$ cat config.mk
export PLATFORM = ihp-sg13g2
export DESIGN_NAME = i2s_rx_capture
export DESIGN_NICKNAME = d
export VERILOG_FILES = /design/src/rtl/i2s_rx_capture_pkg.sv /design/src/rtl/i2s_rx_capture_edge_sync.sv /design/src/rtl/i2s_rx_capture.sv
export SDC_FILE = /design/constraint.sdc
export NUM_CORES = 1
export LEC_CHECK = 0
export BUFFER_PORTS_ARGS = -buffer_cell sg13g2_buf_2
export CELL_PAD_IN_SITES_DETAIL_PLACEMENT = 1
export CELL_PAD_IN_SITES_GLOBAL_PLACEMENT = 1
export CORE_MARGIN = 20
export CORE_UTILIZATION = 49
export CTS_BUF_LIST = sg13g2_buf_4 sg13g2_buf_8
export CTS_CLUSTER_SIZE = 6
export DETAILED_ROUTE_END_ITERATION = 6
export HOLD_SLACK_MARGIN = 0.03
export MAX_ROUTING_LAYER = Metal4
export PLACE_DENSITY = 0.91
export SKIP_LAST_GASP = 1
export SLEW_MARGIN = 15
export SYNTH_ARGS = -nofsm -noshare
export SYNTH_HDL_FRONTEND = slang
export SYNTH_SLANG_ARGS = --single-unit
$ cat constraint.sdc
create_clock -name clk -period 1.3 [get_ports clk]
set_input_delay 0.13 -clock clk [delete_from_list [all_inputs] [get_ports clk]]
set_output_delay 0.13 -clock clk [all_outputs]
set_load 0.01 [all_outputs]
$ cat src/rtl/i2s_rx_capture_pkg.sv
// Shared definitions for the I2S receive path: capture FSM encoding,
// default sample width and synchronizer depth.
package i2s_rx_capture_pkg;

  localparam int DEF_SAMPLE_WIDTH = 16;
  localparam int SYNC_DEPTH       = 2;

  typedef enum logic [1:0] {
    ST_WAIT_SYNC = 2'd0,
    ST_DELAY     = 2'd1,
    ST_SHIFT     = 2'd2
  } cap_state_t;

endpackage

$ cat src/rtl/i2s_rx_capture_edge_sync.sv
// Three-flop synchronizer for an asynchronous clock-like input, producing
// single-cycle rise and fall pulses in the clk domain.
module edge_sync (
  input  logic i_clk,
  input  logic i_rst,
  input  logic i_async,
  output logic o_rise,
  output logic o_fall
);

  logic [2:0] r_sync;

  always_ff @(posedge i_clk or posedge i_rst) begin
    if (i_rst) begin
      r_sync <= '0;
    end else begin
      r_sync <= {r_sync[1:0], i_async};
    end
  end

  assign o_rise = r_sync[1] & ~r_sync[2];
  assign o_fall = ~r_sync[1] & r_sync[2];

endmodule

$ cat src/rtl/i2s_rx_capture.sv
// I2S ADC capture into a one-frame holding register, read out by the RPi
// over a clocked three-wire link (RPi drives clock and enable).
module i2s_rx_capture
  import i2s_rx_capture_pkg::*;
#(
  parameter int SAMPLE_WIDTH = DEF_SAMPLE_WIDTH
) (
  input  logic clk,
  input  logic rst,
  input  logic i2s_bclk,
  input  logic i2s_lrclk,
  input  logic i2s_sdin,
  input  logic rpi_clk,
  input  logic rpi_enable,
  output logic rpi_serial,
  output logic rpi_interrupt,
  output logic overrun
);

  localparam int FW = 2 * SAMPLE_WIDTH;
  localparam int CW = $clog2(SAMPLE_WIDTH + 1);
  localparam int RW = $clog2(FW);

  logic                    w_bclk_rise, w_unused_bclk_fall;
  logic                    w_rclk_fall, w_unused_rclk_rise;
  logic [SYNC_DEPTH-1:0]   r_lr_sync, r_sd_sync, r_en_sync;
  logic                    w_lr, w_sd, w_en, w_en_rise;

  cap_state_t              r_state;
  logic                    r_lr_prev;
  logic [CW-1:0]           r_cnt;
  logic [SAMPLE_WIDTH-1:0] r_word, r_left, w_closed;
  logic                    w_commit;
  logic [FW-1:0]           w_frame;

  logic [FW-1:0]           r_hold, r_rd_sh;
  logic                    r_full, r_ovr, r_rd_act, r_serial, r_en_prev;
  logic [RW-1:0]           r_rd_cnt;
  logic                    w_load, w_step, w_done;

  edge_sync u_bclk_sync (
    .i_clk   (clk),
    .i_rst   (rst),
    .i_async (i2s_bclk),
    .o_rise  (w_bclk_rise),
    .o_fall  (w_unused_bclk_fall)
  );

  edge_sync u_rclk_sync (
    .i_clk   (clk),
    .i_rst   (rst),
    .i_async (rpi_clk),
    .o_rise  (w_unused_rclk_rise),
    .o_fall  (w_rclk_fall)
  );

  always_ff @(posedge clk or posedge rst) begin
    if (rst) begin
      r_lr_sync <= '0;
      r_sd_sync <= '0;
      r_en_sync <= '0;
    end else begin
      r_lr_sync <= {r_lr_sync[SYNC_DEPTH-2:0], i2s_lrclk};
      r_sd_sync <= {r_sd_sync[SYNC_DEPTH-2:0], i2s_sdin};
      r_en_sync <= {r_en_sync[SYNC_DEPTH-2:0], rpi_enable};
    end
  end

  assign w_lr      = r_lr_sync[SYNC_DEPTH-1];
  assign w_sd      = r_sd_sync[SYNC_DEPTH-1];
  assign w_en      = r_en_sync[SYNC_DEPTH-1];
  assign w_en_rise = w_en & ~r_en_prev;

  // Short words are left-justified so the missing LSBs read as zero.
  assign w_closed = r_word << (CW'(SAMPLE_WIDTH) - r_cnt);
  assign w_commit = (r_state == ST_SHIFT) & w_bclk_rise & r_lr_prev & ~w_lr;
  assign w_frame  = {r_left, w_closed};

  always_ff @(posedge clk or posedge rst) begin
    if (rst) begin
      r_state   <= ST_WAIT_SYNC;
      r_lr_prev <= 1'b0;
      r_cnt     <= '0;
    end else begin
      case (r_state)
        ST_WAIT_SYNC: if (w_bclk_rise) begin
          r_lr_prev <= w_lr;
          if (r_lr_prev && !w_lr) r_state <= ST_DELAY;
        end
        ST_DELAY: begin
          r_cnt   <= '0;
          r_state <= ST_SHIFT;
        end
        ST_SHIFT: if (w_bclk_rise) begin
          r_lr_prev <= w_lr;
          if (w_lr != r_lr_prev)                r_cnt <= '0;
          else if (r_cnt < CW'(SAMPLE_WIDTH))   r_cnt <= r_cnt + 1'b1;
        end
        default: r_state <= ST_WAIT_SYNC;
      endcase
    end
  end

  assign w_load = w_en_rise & r_full & ~r_rd_act;
  assign w_step = r_rd_act & w_en & w_rclk_fall;
  assign w_done = w_step & (r_rd_cnt == RW'(FW - 1));

  always_ff @(posedge clk or posedge rst) begin
    if (rst) begin
      r_full    <= 1'b0;
      r_ovr     <= 1'b0;
      r_rd_act  <= 1'b0;
      r_rd_cnt  <= '0;
      r_serial  <= 1'b0;
      r_en_prev <= 1'b0;
    end else begin
      r_en_prev <= w_en;
      if (r_rd_act && !w_en) begin
        r_rd_act <= 1'b0;
        r_serial <= 1'b0;
      end else if (w_load) begin
        r_rd_act <= 1'b1;
        r_rd_cnt <= '0;
        r_serial <= r_hold[FW-1];
      end else if (w_step) begin
        if (w_done) begin
          r_rd_act <= 1'b0;
          r_serial <= 1'b0;
        end else begin
          r_serial <= r_rd_sh[FW-1];
          r_rd_cnt <= r_rd_cnt + 1'b1;
        end
      end
      // A completion in the same cycle frees the slot for the incoming frame.
      if (w_commit) begin
        if (r_full && !w_done) r_ovr  <= 1'b1;
        else                   r_full <= 1'b1;
      end else if (w_done) begin
        r_full <= 1'b0;
      end
    end
  end

  always_ff @(posedge clk) begin
    if (r_state == ST_DELAY) begin
      r_word <= '0;
    end else if (r_state == ST_SHIFT && w_bclk_rise) begin
      if (w_lr != r_lr_prev) begin
        r_word <= '0;
        if (w_lr) r_left <= w_closed;
      end else if (r_cnt < CW'(SAMPLE_WIDTH)) begin
        r_word <= {r_word[SAMPLE_WIDTH-2:0], w_sd};
      end
    end
    if (w_commit && (!r_full || w_done)) r_hold <= w_frame;
    if (w_load)      r_rd_sh <= {r_hold[FW-2:0], 1'b0};
    else if (w_step) r_rd_sh <= {r_rd_sh[FW-2:0], 1'b0};
  end

  assign rpi_serial    = r_serial;
  assign rpi_interrupt = r_full;
  assign overrun       = r_ovr;

endmodule

Yosys cells after proc, flatten, opt, wreduce, memory -nomap -nowiden
Cells that the tools add are included.
{ "op_classes": {"addsub": 3, "n_mul": 0, "div_mod_pow": 0, "magnitude_cmp": 1, "n_eq_ne": 10, "shift": 1, "mux": 24, "bitwise": 19, "n_reduce_logical": 27} }
{ "ops": {"columns": ["cell", "n"], "rows": [
  ["$mux 32", 2],
  ["$mux 16", 2],
  ["$mux 5", 6],
  ["$shl 16x5->16", 1],
  ["$and 1x1->1", 11],
  ["$add 5x1->5 const B", 2],
  ["$mux 1", 10],
  ["$ne 2x2->1 const B", 5],
  ["$pmux 5 s2", 1],
  ["$reduce_and 2->1", 5],
  ["$reduce_and 3->1", 3],
  ["$not 1->1", 8],
  ["$reduce_bool 2->1", 4],
  ["$pmux 2 s3", 1],
  ["$reduce_bool 3->1", 2],
  ["$eq 5x5->1 const B", 1],
  ["$logic_and 1x1->1", 5],
  ["$lt 5x5->1 const B", 1],
  ["$sub 5x5->5 const A", 1],
  ["$logic_not 1->1", 4],
  ["$mux 2", 2],
  ["$reduce_and 4->1", 1],
  ["$ne 3x1->1 const B", 1],
  ["$eq 2x1->1 const B", 1],
  ["5 further kinds", 5]
]} }
{ "totals": {"reg_bits": 125, "latchBits": 0, "ramBits": 0, "rom_bits": 0, "inputBits": 7, "out_inout_bits": 3, "wordCells": 103, "memories": 0} }

Longest topological paths before layout
Gate-level depths: netlist of the first run.
{ "depth": {"ltp_word": 8, "mapped_depth": 8, "ltp_nobuf": 5} }

Cells and area by module
From an unflattened synthesis of the first run, not the netlist that was laid out.
{ "unflattened": {"cells_unflattened": 487, "hier_area_um2": 10774.8} }
{ "modules_own_cells": {"columns": ["mod", "instances", "cells_each", "area_each_um2", "seq_area_each_um2"], "rows": [
  ["i2s_rx_capture", 1, 475, 10433.7, 5829.7],
  ["edge_sync", 2, 6, 170.6, 147.0]
]} }

Worst setup path before layout of the first run
No wires, ideal clock.
{ "synth_path": {"path_type": "register -> register", "from": "reg r_cnt[0]", "to": "reg r_left[14]", "setup_time_ns": 0.130, "t_arrival_ns": 1.063, "required_ns": 1.170, "path_slack_ns": 0.107, "stages_incl_launch_ff": 8, "n_path_buf": 2, "period_less_slack_ns": 1.193, "path_cell_list": "dfrbpq_1 > buf_8 > nor2_2 > xnor2_1 > buf_8 > mux2_2 > a22oi_1 > a21oi_1"} }
{ "synth_via": {"elab_chain_len": 2} }
{ "synth_rtl": {"columns": ["element", "line", "source"], "rows": [
  ["start, declared", "i2s_rx_capture.sv:31", "logic [CW-1:0] r_cnt;"],
  ["start signal, assigned", "i2s_rx_capture.sv:97", "else if (r_cnt < CW'(SAMPLE_WIDTH)) r_cnt <= r_cnt + 1'b1;"],
  ["$sub 5x5->5", "i2s_rx_capture.sv:75", "assign w_closed = r_word << (CW'(SAMPLE_WIDTH) - r_cnt);"],
  ["$shl 16x5->16", "i2s_rx_capture.sv:75", null],
  ["end signal, assigned", "i2s_rx_capture.sv:150", "if (w_lr) r_left <= w_closed;"],
  ["end, declared", "i2s_rx_capture.sv:32", "logic [SAMPLE_WIDTH-1:0] r_word, r_left, w_closed;"]
]} }
No other way between the ends.
A chain may end at the register's enable or synchronous reset.

Worst setup path in the final report of the first run
{ "layout_path": {"from": "reg r_cnt[1]", "to": "reg r_left[15]"} }
The elaborated chain is that of the path after synthesis.

==> flow_metrics.env, run 1 <==
export IMPL_run_status="complete, but fails checks"
export IMPL_violations="fanout limit, setup timing"
export IMPL_nNetsFinal=790
export IMPL_globalRoute_totalOverflow=0
export IMPL_grt_setup_unrepaired="yes"
export IMPL_grt_max_degree=17
export IMPL_drtAntennaViolNets=0
export IMPL_via_count=5366
export IMPL_p_total_w=0.0135
export IMPL_hold_path_class="flop to flop"
export IMPL_number_of_max_cap_violations=0
export IMPL_placeableCoreArea_um2=21200
export IMPL_first_global_vias=5121
export IMPL_floorplan_io_pins=10
export IMPL_clkTransAtPathRegs_ps=30
export IMPL_synthesis_to_layout_area_growth_pct=26.3
export IMPL_worst_ir_drop_vdd_mv=10.3
export IMPL_worstPathArrival_ps=1540
export IMPL_reg2reg_setup_slack_ps=-80
export IMPL_initial_utilization_pct=50.5
export IMPL_globalRouteTotalUtil_pct=13.1
export IMPL_maxSlewViolCount=0
export IMPL_crit_start="r_cnt[1]"
export IMPL_core_rowCount=38
export IMPL_floorplan_die_area_um2=35200
export IMPL_synthesized_cell_area_um2=10700
export IMPL_drcViolationCount=0
export IMPL_crit_path_start_kind="flop"
export IMPL_well_tap_count=0
export IMPL_grt_pass1_wl_mm=38.2
export IMPL_antenna_cells=0
export IMPL_crit_reg2reg_launch="r_cnt[1]"
export IMPL_clkLatencyLatePin_ps=310
export IMPL_critical_path_required_ps=1450
export IMPL_min_from="u_bclk_sync.r_sync[0]"
export IMPL_fp_dieW_um=188
export IMPL_cts_root_buffer_cell="sg13g2_buf_8"
export IMPL_place_detailed_hpwl_mm=14.6
export IMPL_drt_pass1_iter_count=4
export IMPL_utilization_pct=63.8
export IMPL_final_setup_viol_count=10
export IMPL_grt_antenna_before_repair=0
export IMPL_place_ws_ps=-86.8
export IMPL_netlist_cell_type_count=36
export IMPL_syn_avg_cell_area_um2=18.9
export IMPL_pins_over_their_fanout_limit=1
export IMPL_final_hold_violation_count=0
export IMPL_synth_sequential_area_ratio_pct=57.3
export IMPL_final_cells=784
export IMPL_post_syn_instances=566
export IMPL_clk_path_buf_depth=3
export IMPL_critPathCaptureType="flop"
export IMPL_post_route_worst_setup_slack_ps=-83.9
export IMPL_avgRoutedWirePerCell_um=35.9
export IMPL_drt_wl_total_mm=28.1
export IMPL_drive_above_1_share_pct=17.2
export IMPL_via_density_per_instance=6.84
export IMPL_post_place_cells=696
export IMPL_cts_tree="built"
export IMPL_total_leakage_power_nw=488
export IMPL_crit_slowest_cell="sg13g2_mux4_1"
export IMPL_layout_worst_path_cycle_share_pct=106
export IMPL_timing_critical_path_fanout_max=8
export IMPL_h_tree_level_count=5
export IMPL_place_congestion=0.578
export IMPL_slew_headroom_pct=84.8
export IMPL_setup_worst_path_class="flop to flop"
export IMPL_die_h_um=188
export IMPL_worstPathCellList="buf_8, buf_16, mux4_1, nor4_2, a221oi_1, buf_2, nand2_2, o21ai_1"
export IMPL_cts_made_buffers=49
export IMPL_fin_skew_ps=10.7
export IMPL_maxClockFrequency_mhz=723
export IMPL_worst_slew_pin_transition_ps=381
export IMPL_io_buffer_count=9
export IMPL_ys_ff_latch=125
export IMPL_first_iter_violations=463
export IMPL_cts_num_sinks=125
export IMPL_final_period_minus_worst_setup_slack_ps=1380
export IMPL_critPathMaxStageDelay_ps=270
export IMPL_synth_warnings=1
export IMPL_commonest_register_cell_after_synthesis="sg13g2_dfrbpq_1"
export IMPL_power_density_nw_per_um2=1000
-- synthesized netlist by cell type, types with 2 or more instances --
cell	instances	share of area [%]
sg13g2_a21o_1	4	0.48
sg13g2_a21oi_1	13	1.1
sg13g2_a22oi_1	29	2.9
sg13g2_and2_1	4	0.34
sg13g2_buf_1	25	1.7
sg13g2_buf_2	10	0.85
sg13g2_buf_4	2	0.27
sg13g2_buf_8	6	1.3
sg13g2_dfrbpq_1	125	57
sg13g2_inv_1	28	1.4
sg13g2_mux2_1	41	7.0
sg13g2_mux4_1	11	3.9
sg13g2_nand2_1	34	2.3
sg13g2_nand2_2	3	0.31
sg13g2_nand2b_1	4	0.34
sg13g2_nand3_1	13	1.1
sg13g2_nand3b_1	2	0.24
sg13g2_nand4_1	2	0.20
sg13g2_nor2_1	106	7.2
sg13g2_nor2b_1	8	0.68
sg13g2_nor3_1	32	2.7
sg13g2_nor4_1	5	0.51
sg13g2_nor4_2	2	0.41
sg13g2_o21ai_1	39	3.3
sg13g2_or2_1	5	0.42
sg13g2_or4_1	2	0.27
sg13g2_xnor2_1	2	0.27
-- report_power, final --
group | switching, W | internal [W]
Clock | 0.00144 | 0.00276
Combinational | 0.00127 | 0.00137
Sequential | 0.000399 | 0.00630
-- sequential cells by signal, summed over array words and instances, names as in the netlist --
signal and cells:
r_hold 32, rpi_interrupt 1, r_rd_act 1, r_lr_sync 2
r_left 16, overrun 1, r_sd_sync 2, r_en_sync 2
r_lr_prev 1, r_rd_sh 31, r_word 16, rpi_serial 1
r_rd_cnt 5, r_cnt 5, r_en_prev 1, u_bclk_sync.r_sync 3
u_rclk_sync.r_sync 3, r_state 2
-- metal layers --
metal | GRT usage (%) | wire (µm) | vias to the layer above
Metal3 | 11.4 | 9560 | 306
Metal2 | 27.9 | 15900 | 2659
Metal1 | - | - | 2401
Metal5 | - | 0 | -
Metal4 | 0.656 | 2640 | 0
-- final timing paths --
path	end	cells after the start
worst max register to register	r_left[15]	8
worst max-delay path	r_left[15]	8
max in group asynchronous	u_bclk_sync.r_sync[0]	3
min in group asynchronous	r_state[0]	2
worst min register to register	u_bclk_sync.r_sync[1]	0
worst min-delay path	u_bclk_sync.r_sync[1]	0
-- what timing repair did --
item | CTS | global route
setup buffers | 3 | 28
pin swaps | 6 | 25
endpoints found under the setup margin | 45 | 73
hold buffers | 5 | 0
gates cloned | 0 | 0
gates resized for setup | 18 | 49
hold endpoints to repair | 5 | 0
-- cells by family after synthesis --
kind of cell	Yosys count	share of synthesized area [%]
and+or+nand+nor	227	17.6
AOI/OAI and AO/OA	86	7.97
xor gates and xnor gates	3	0.407
DFF	125	57.3
buffers and inverters	71	5.57
muxes	53	11.1
other	1	0.0679
-- cell type report --
type | instances | area, µm²
clock buffers | 49 | 1160
clock inverters | 3 | 16.3
fillers | 1277 | 7660
inverters | 28 | 152
multi-input cells | 369 | 4060
flip-flops and latches | 125 | 6130
tie cells | 95 | 689
repair buffers | 115 | 1300
-- layout by cell type (no fill, tap or decap), types with 6 or more instances in the layout --
cell type,netlist,layout
sg13g2_a21oi_1,13,10
sg13g2_a22oi_1,29,29
sg13g2_buf_1,25,57
sg13g2_buf_2,10,29
sg13g2_buf_4,2,8
sg13g2_buf_8,6,63
sg13g2_dfrbpq_1,125,120
sg13g2_inv_1,28,31
sg13g2_mux2_1,41,39
sg13g2_mux4_1,11,11
sg13g2_nand2_1,34,30
sg13g2_nand2_2,3,7
sg13g2_nand3_1,13,13
sg13g2_nor2_1,106,105
sg13g2_nor2b_1,8,6
sg13g2_nor3_1,32,29
sg13g2_o21ai_1,39,39
sg13g2_tiehi,1,95
-- metrics by stage --
stage	area [µm²]	TNS [ps]	hold WS [ps]
final	13500	-234	188
after global routing	13500	-1640	197
after CTS	13100	-161	188
after detailed placement	11700	-746	185
after global placement	11700	0	184
after floorplan	11400	0	162
-- critical path: cells and delay by family (launching register included) --
kind | cells | cell delay [ps]
AO/OA/AOI/OAI | 2 | 270
buffers and inverters | 3 | 330
flip-flops | 1 | 240
multiplexers | 1 | 270
AND/OR/NAND/NOR | 2 | 130
Power figures use the tool's default switching activity.
==> run 2, diff against run 1 <==
--- a/config.mk
+++ b/config.mk
@@ -5,17 +5,18 @@
 export SDC_FILE = /design/constraint.sdc
 export NUM_CORES = 1
 export LEC_CHECK = 0
+export ABC_AREA = 1
 export BUFFER_PORTS_ARGS = -buffer_cell sg13g2_buf_2
 export CELL_PAD_IN_SITES_DETAIL_PLACEMENT = 1
 export CELL_PAD_IN_SITES_GLOBAL_PLACEMENT = 1
 export CORE_MARGIN = 20
-export CORE_UTILIZATION = 49
+export CORE_UTILIZATION = 51
 export CTS_BUF_LIST = sg13g2_buf_4 sg13g2_buf_8
 export CTS_CLUSTER_SIZE = 6
 export DETAILED_ROUTE_END_ITERATION = 6
 export HOLD_SLACK_MARGIN = 0.03
 export MAX_ROUTING_LAYER = Metal4
-export PLACE_DENSITY = 0.91
+export PLACE_DENSITY = 0.95
 export SKIP_LAST_GASP = 1
 export SLEW_MARGIN = 15
 export SYNTH_ARGS = -nofsm -noshare
==> run 2 against run 1 <==
Effect of this change:
- non-clock buffer count is 43 higher
- setup slack worse by 170 ps
- highest routed layer unchanged
- the run still ends with fanout limit, setup timing unresolved
- area after synthesis is 1.6% lower
==> flow_metrics.env, run 2 <==
export IMPL_drcViolationCount=0
export IMPL_number_of_max_cap_violations=0
export IMPL_critical_path_required_ps=1480
export IMPL_violations="fanout limit, setup timing"
export IMPL_cts_root_buffer_cell="sg13g2_buf_8"
export IMPL_die_h_um=184
export IMPL_cts_made_buffers=49
export IMPL_synthSimpleGateAreaFrac_pct=21.6
export IMPL_finish_instance_area_um2=14300
export IMPL_synth_sequential_area_ratio_pct=58.2
export IMPL_globalRouteTotalUtil_pct=18.3
export IMPL_area_sequential_um2=6130
export IMPL_nNetsFinal=921
export IMPL_total_leakage_power_nw=355
export IMPL_grt_antenna_before_repair=0
export IMPL_largest_family_of_logic_cells_by_synthesized_area="simple AND/OR/NAND/NOR gates"
export IMPL_netlist_top_cells_area="sg13g2_dfrbpq_1 58%, sg13g2_nand2_1 11%, sg13g2_nor2_1 4.2%, sg13g2_a221oi_1 4.1%, sg13g2_inv_1 3.9%"
export IMPL_synth_top_area_share_pct=58.2
export IMPL_timing_critical_path_fanout_max=7
export IMPL_first_iter_violations=812
export IMPL_synthesis_to_layout_area_growth_pct=35.8
export IMPL_fp_dieW_um=184
export IMPL_final_cells=915
export IMPL_layout_worst_path_cycle_share_pct=120
export IMPL_hold_path_depth=0
export IMPL_syn_avg_cell_area_um2=16.4
export IMPL_multi_input_comb_area_um2=3940
export IMPL_reg2regPathDepth=10
export IMPL_critPathCaptureType="flop"
export IMPL_synth_compound_area_share_pct=10.4
export IMPL_cts_num_sinks=125
export IMPL_drt_wl_total_mm=38.8
export IMPL_flip_flop_count_of_the_largest_register_all_copies_and_words_added=32
export IMPL_setup_worst_path_class="flop to flop"
export IMPL_largest_register="r_hold"
export IMPL_via_density_per_instance=7.27
export IMPL_well_tap_count=0
export IMPL_muxShareOfSynthArea_pct=1.73
export IMPL_ys_ff_latch=125
export IMPL_detailed_place_area_um2=11600
export IMPL_hold_path_class="flop to flop"
export IMPL_final_period_minus_worst_setup_slack_ps=1550
export IMPL_mostFrequentLayoutCells="119 x sg13g2_dfrbpq_1, 112 x sg13g2_nand2_1, 95 x sg13g2_tiehi"
export IMPL_mostFrequentLayoutCell="sg13g2_dfrbpq_1"
export IMPL_crit_path_start_kind="flop"
export IMPL_path_common_cell="sg13g2_nand3_1"
export IMPL_largest_area_contributor_in_the_synthesized_netlist="sg13g2_dfrbpq_1"
export IMPL_grt_setup_unrepaired="yes"
export IMPL_synth_top_cells_by_count="160 x sg13g2_nand2_1, 125 x sg13g2_dfrbpq_1, 75 x sg13g2_inv_1, 61 x sg13g2_nor2_1, 39 x sg13g2_o21ai_1"
export IMPL_synth_xor_xnor_area_share_pct=0.690
export IMPL_synth_warnings=1
export IMPL_cts_tree="built"
export IMPL_crit_slowest_cell="sg13g2_dfrbpq_2"
export IMPL_netlist_cell_type_count=29
export IMPL_commonest_register_cell_after_synthesis="sg13g2_dfrbpq_1"
export IMPL_final_setup_viol_count=65
export IMPL_hold_path_end="r_lr_sync[1]"
export IMPL_grt_max_degree=17
export IMPL_wl_metal2_mm=18.6
export IMPL_pins_over_their_fanout_limit=1
export IMPL_post_syn_instances=641
export IMPL_crit_reg2reg_launch="r_cnt[0]"
export IMPL_drt_pass1_iter_count=5
export IMPL_dr_wl_metal4_mm=7.07
export IMPL_reg_largest_list="r_hold x32, r_rd_sh x31"
export IMPL_initial_utilization_pct=52.6
export IMPL_core_rowCount=37
export IMPL_place_congestion=0.574
export IMPL_clkTransAtPathRegs_ps=30
export IMPL_worst_slew_pin_transition_ps=307
export IMPL_via_count=6651
export IMPL_post_place_cells=793
export IMPL_drive_above_1_share_pct=24.8
export IMPL_io_buffer_count=9
export IMPL_maxClockFrequency_mhz=643
export IMPL_antenna_cells=0
export IMPL_drtAntennaViolNets=0
export IMPL_critical_path_reg2reg_endpoint="r_left[15]"
export IMPL_h_tree_level_count=5
export IMPL_min_from="r_lr_sync[0]"
export IMPL_fin_skew_ps=14.7
export IMPL_power_density_nw_per_um2=1120
export IMPL_maxSlewViolCount=0
export IMPL_first_global_vias=6013
export IMPL_floorplan_die_area_um2=33700
export IMPL_fillCellCount=1219
export IMPL_worstPathArrival_ps=1730
export IMPL_worst_ir_drop_vdd_mv=11.0
export IMPL_floorplan_io_pins=10
export IMPL_slew_headroom_pct=87.8
export IMPL_worstPathCellList="nor2_2, buf_2, xnor2_1, buf_2, nand3_1, nand3_1, buf_1, nand2_2, nand3_1, nand2_1"
export IMPL_clkLatencyLatePin_ps=310
export IMPL_run_status="complete, but fails checks"
export IMPL_synth_most_common_cell="sg13g2_nand2_1"
export IMPL_grt_pass1_wl_mm=48.5
export IMPL_clk_path_buf_depth=3
export IMPL_synthesized_cell_area_um2=10500
export IMPL_reg2reg_setup_slack_ps=-250
export IMPL_avgRoutedWirePerCell_um=42.4
export IMPL_critPathMaxStageDelay_ps=220
export IMPL_post_route_worst_setup_slack_ps=-255
export IMPL_placeableCoreArea_um2=20000
export IMPL_place_detailed_hpwl_mm=16.5
export IMPL_globalRoute_totalOverflow=0
export IMPL_final_hold_violation_count=0
export IMPL_dr_wl_metal3_mm=13.1
## run 2: logic make-up after synthesis
logic type	Yosys count
AOI/OAI and AO/OA	100
xor gates and xnor gates	5
buffers and inverters	109
DFF	125
muxes	10
other	1
and+or+nand+nor	291
## run 2: area by class of cell
cell class | instances | share of cell area, %
clock buffers | 49 | 8.09
clock inverters | 3 | 0.114
inverters | 79 | 3.27
multi-input cells | 406 | 27.6
flip-flops and latches | 125 | 43.0
tie cells | 95 | 4.83
repair buffers | 158 | 13.1
## run 2: stage by stage
step	total power, W	setup TNS (ps)	hold slack [ps]	worst slack (ps)	util (%)
after floorplan	0.00868	0	162	100	-
after global placement	0.00928	0	184	12.3	58.0
after detailed placement	0.00953	-582	186	-116	58.0
after CTS	0.0143	-70.9	190	-26.4	66.2
after global routing	0.0163	-12210	206	-299	71.4
final	0.0160	-7440	198	-255	71.4
## run 2: timing repair
item                       4_1_cts  5_1_grt
hold buffers                     5        0
resized for setup               50      121
setup buffers                   23       49
pin swaps                       15       30
hold endpoints to repair         5        0
setup endpoints to repair       72       82
## run 2: how the worst max path moves through the flow
stage	from	end	slack, ps	depth (start not counted)
4_1_cts	r_cnt[0]	r_left[15]	-30	10
2_1_floorplan	r_cnt[0]	r_left[14]	100	10
5_1_grt	r_cnt[0]	r_left[13]	-300	13
6_report	r_cnt[0]	r_left[15]	-250	10
3_3_place_gp	r_cnt[0]	r_left[7]	10	11
3_5_place_dp	r_cnt[0]	r_left[4]	-120	10
## run 2: metal layers
layer / GRT usage (%) / up-vias / share of wire, %
Metal5: - / - / 0
Metal2: 36.8 / 3299 / 48
Metal1: - / 2651 / -
Metal3: 15.9 / 701 / 34
Metal4: 3.03 / 0 / 18
## run 2: critical path, delay by kind of cell, from the launching register on
kind	cells	cell delay, ps
simple gates	6	650
buf+inv	3	400
flops	1	220
xor+xnor	1	160
## run 2: power breakdown
part	total, W	internal [W]	switching, W
Sequential	0.00707	0.00659	0.000475
Clock	0.00439	0.00277	0.00163
Combinational	0.00451	0.00170	0.00282
Total	0.0160	0.0111	0.00492
==> run 3, diff against run 2 <==
--- a/config.mk
+++ b/config.mk
@@ -9,7 +9,6 @@
 export BUFFER_PORTS_ARGS = -buffer_cell sg13g2_buf_2
 export CELL_PAD_IN_SITES_DETAIL_PLACEMENT = 1
 export CELL_PAD_IN_SITES_GLOBAL_PLACEMENT = 1
-export CORE_MARGIN = 20
 export CORE_UTILIZATION = 51
 export CTS_BUF_LIST = sg13g2_buf_4 sg13g2_buf_8
 export CTS_CLUSTER_SIZE = 6
@@ -17,6 +16,7 @@
 export HOLD_SLACK_MARGIN = 0.03
 export MAX_ROUTING_LAYER = Metal4
 export PLACE_DENSITY = 0.95
+export REMOVE_ABC_BUFFERS = 1
 export SKIP_LAST_GASP = 1
 export SLEW_MARGIN = 15
 export SYNTH_ARGS = -nofsm -noshare
==> run 3 against run 2 <==
Effect of this change:
- the flow still finishes with violations (fanout limit, setup timing)
- die area decreased by 5.4%
- sequential share of layout area increased by 0.18 points
- final cell count decreased by 1.2%
- clock power is 0.9% lower
- largest cell class unchanged
- largest power group unchanged
==> flow_metrics.env, run 3 (synthesis results as in run 2) <==
export IMPL_slew_headroom_pct=90.2
export IMPL_first_global_vias=5772
export IMPL_place_ws_ps=-116
export IMPL_grt_pass1_wl_mm=45.8
export IMPL_crit_reg2reg_launch="r_cnt[1]"
export IMPL_pins_over_their_fanout_limit=1
export IMPL_finish_instance_area_um2=14200
export IMPL_drtAntennaViolNets=0
export IMPL_initial_utilization_pct=52.6
export IMPL_clock_power_share_pct=27.6
export IMPL_placeableCoreArea_um2=20000
export IMPL_hold_path_class="primary input to asynchronous set/reset pin"
export IMPL_io_buffer_count=9
export IMPL_globalRoute_totalOverflow=0
export IMPL_intPower_w=0.0110
export IMPL_via_density_per_instance=7.09
export IMPL_number_of_max_cap_violations=0
export IMPL_critPathMaxStageDelay_ps=250
export IMPL_setup_worst_path_class="flop to flop"
export IMPL_total_leakage_power_nw=364
export IMPL_timing_critical_path_fanout_max=6
export IMPL_final_setup_viol_count=49
export IMPL_switching_share_pct=30.0
export IMPL_first_iter_violations=823
export IMPL_grt_use_metal4_pct=2.51
export IMPL_reg2regPathDepth=9
export IMPL_crit_path_start_kind="flop"
export IMPL_clkLatencyLatePin_ps=320
export IMPL_power_density_nw_per_um2=1110
export IMPL_crit_start="r_cnt[1]"
export IMPL_maxSlewViolCount=0
export IMPL_well_tap_count=0
export IMPL_fin_skew_ps=19.3
export IMPL_maxClockFrequency_mhz=606
export IMPL_die_h_um=179
export IMPL_cts_root_buffer_cell="sg13g2_buf_8"
export IMPL_final_hold_worst_slack_ps=175
export IMPL_globalRouteTotalUtil_pct=18.3
export IMPL_worstPathCellList="nor2_2, nand3_1, xnor2_1, nand2_2, buf_1, buf_8, nor2b_2, nand2_1, o21ai_1"
export IMPL_reg2reg_setup_slack_ps=-350
export IMPL_gr_usage_metal3_pct=14.4
export IMPL_crit_slowest_cell="sg13g2_xnor2_1"
export IMPL_run_status="complete, but fails checks"
export IMPL_total_switching_power_w=0.00473
export IMPL_grt_antenna_before_repair=0
export IMPL_place_congestion=0.559
export IMPL_global_route_usage_metal2_pct=39.1
export IMPL_place_detailed_hpwl_mm=16.8
export IMPL_critical_path_required_ps=1450
export IMPL_critPathCaptureType="flop"
export IMPL_antenna_cells=0
export IMPL_drt_wl_total_mm=37.0
export IMPL_seq_power_share_pct=44.8
export IMPL_avgRoutedWirePerCell_um=40.9
export IMPL_worst_slew_pin_transition_ps=247
export IMPL_h_tree_level_count=5
export IMPL_critical_path_endpoint="r_left[2]"
export IMPL_globalRoute_busiestLayer="Metal2"
export IMPL_power_share_combinational_pct=27.6
export IMPL_drive_above_1_share_pct=25.4
export IMPL_detailed_place_area_um2=11700
export IMPL_fp_dieW_um=179
export IMPL_clkTransAtPathRegs_ps=30
export IMPL_floorplan_io_pins=10
export IMPL_mostFrequentLayoutCell="sg13g2_dfrbpq_1"
export IMPL_worstPathArrival_ps=1800
export IMPL_cts_tree="built"
export IMPL_critical_path_reg2reg_endpoint="r_left[2]"
export IMPL_drcViolationCount=0
export IMPL_via_count=6408
export IMPL_post_route_worst_setup_slack_ps=-349
export IMPL_cts_num_sinks=125
export IMPL_synthesis_to_layout_area_growth_pct=35.2
export IMPL_core_rowCount=37
export IMPL_grt_setup_unrepaired="yes"
export IMPL_violations="fanout limit, setup timing"
export IMPL_grt_max_degree=17
export IMPL_final_period_minus_worst_setup_slack_ps=1650
export IMPL_clk_path_buf_depth=3
export IMPL_final_hold_violation_count=0
export IMPL_utilization_pct=71.1
export IMPL_cts_made_buffers=49
export IMPL_flip_flop_count_of_the_largest_register_all_copies_and_words_added=32
export IMPL_worst_ir_drop_vdd_mv=11.6
export IMPL_nNetsFinal=910
export IMPL_reg_largest_list="r_hold x32, r_rd_sh x31"
export IMPL_drt_pass1_iter_count=5
export IMPL_layout_worst_path_cycle_share_pct=127
export IMPL_largest_register="r_hold"
export IMPL_floorplan_die_area_um2=31900
export IMPL_mostFrequentLayoutCells="118 x sg13g2_dfrbpq_1, 112 x sg13g2_nand2_1, 95 x sg13g2_tiehi"
==> run 3: cell count changes in the layout (fill, tap and decap cells not counted), sizes merged <==
cell  previous run  this run
buf            202       191
==> run 3: power groups by stage <==
stage	logic, W	registers (W)	clock network [W]
global placement	0.00247	0.00689	0
finish	0.00435	0.00705	0.00435
global route	0.00459	0.00711	0.00452
floorplan	0.00164	0.00685	0
CTS	0.00322	0.00698	0.00418
detailed placement	0.00269	0.00697	0
==> run 3: routing by layer <==
layer	share of wire [%]	wire length, µm
Metal3	31	11300
Metal4	18	6780
Metal5	0	0
Metal2	51	18900
==> run 3: timing repair <==
action	in CTS	in global routing
hold endpoints to repair	5	0
hold buffers	5	0
pin swaps	10	23
gates resized for setup	35	132
setup endpoints to repair	61	99
setup buffers	27	40
==> run 3: cell type report <==
class                      instances  area, µm²
fill                            1203       5780
sequential                       125       6140
clock inverter                     3       16.3
tie                               95        689
inverter                          79        464
timing repair buffer             147       1840
multi-input combinational        406       3920
clock buffer                      49       1160
==> run 3: how the worst min path moves through the flow <==
| stage | startpoint | endpoint | slack [ps] | depth (start not counted) |
|---|---|---|---|---|
| after floorplan | rpi_enable | r_en_sync[0] | 160 | 0 |
| after global placement | r_en_sync[0] | r_en_sync[1] | 180 | 0 |
| after detailed placement | u_rclk_sync.r_sync[0] | u_rclk_sync.r_sync[1] | 190 | 0 |
| after CTS | rst | r_state[0] | 180 | 2 |
| after global routing | rst | r_lr_prev | 160 | 2 |
| final | rst | r_lr_prev | 170 | 2 |
==> run 3: critical path, delay by kind of cell (launching register included) <==
family,cells,cell delay (ps)
compound gates,1,80
flops,1,220
buf+inv,2,220
xor+xnor,1,250
simple gates,5,700
==> run 3: metrics by stage <==
stage	total power, W	instances	setup TNS [ps]
floorplan	0.00849	705	-30520
global placement	0.00936	790	0
detailed placement	0.00965	790	-863
CTS	0.0144	874	-35.5
global route	0.0162	904	-14770
finish	0.0158	904	-11370
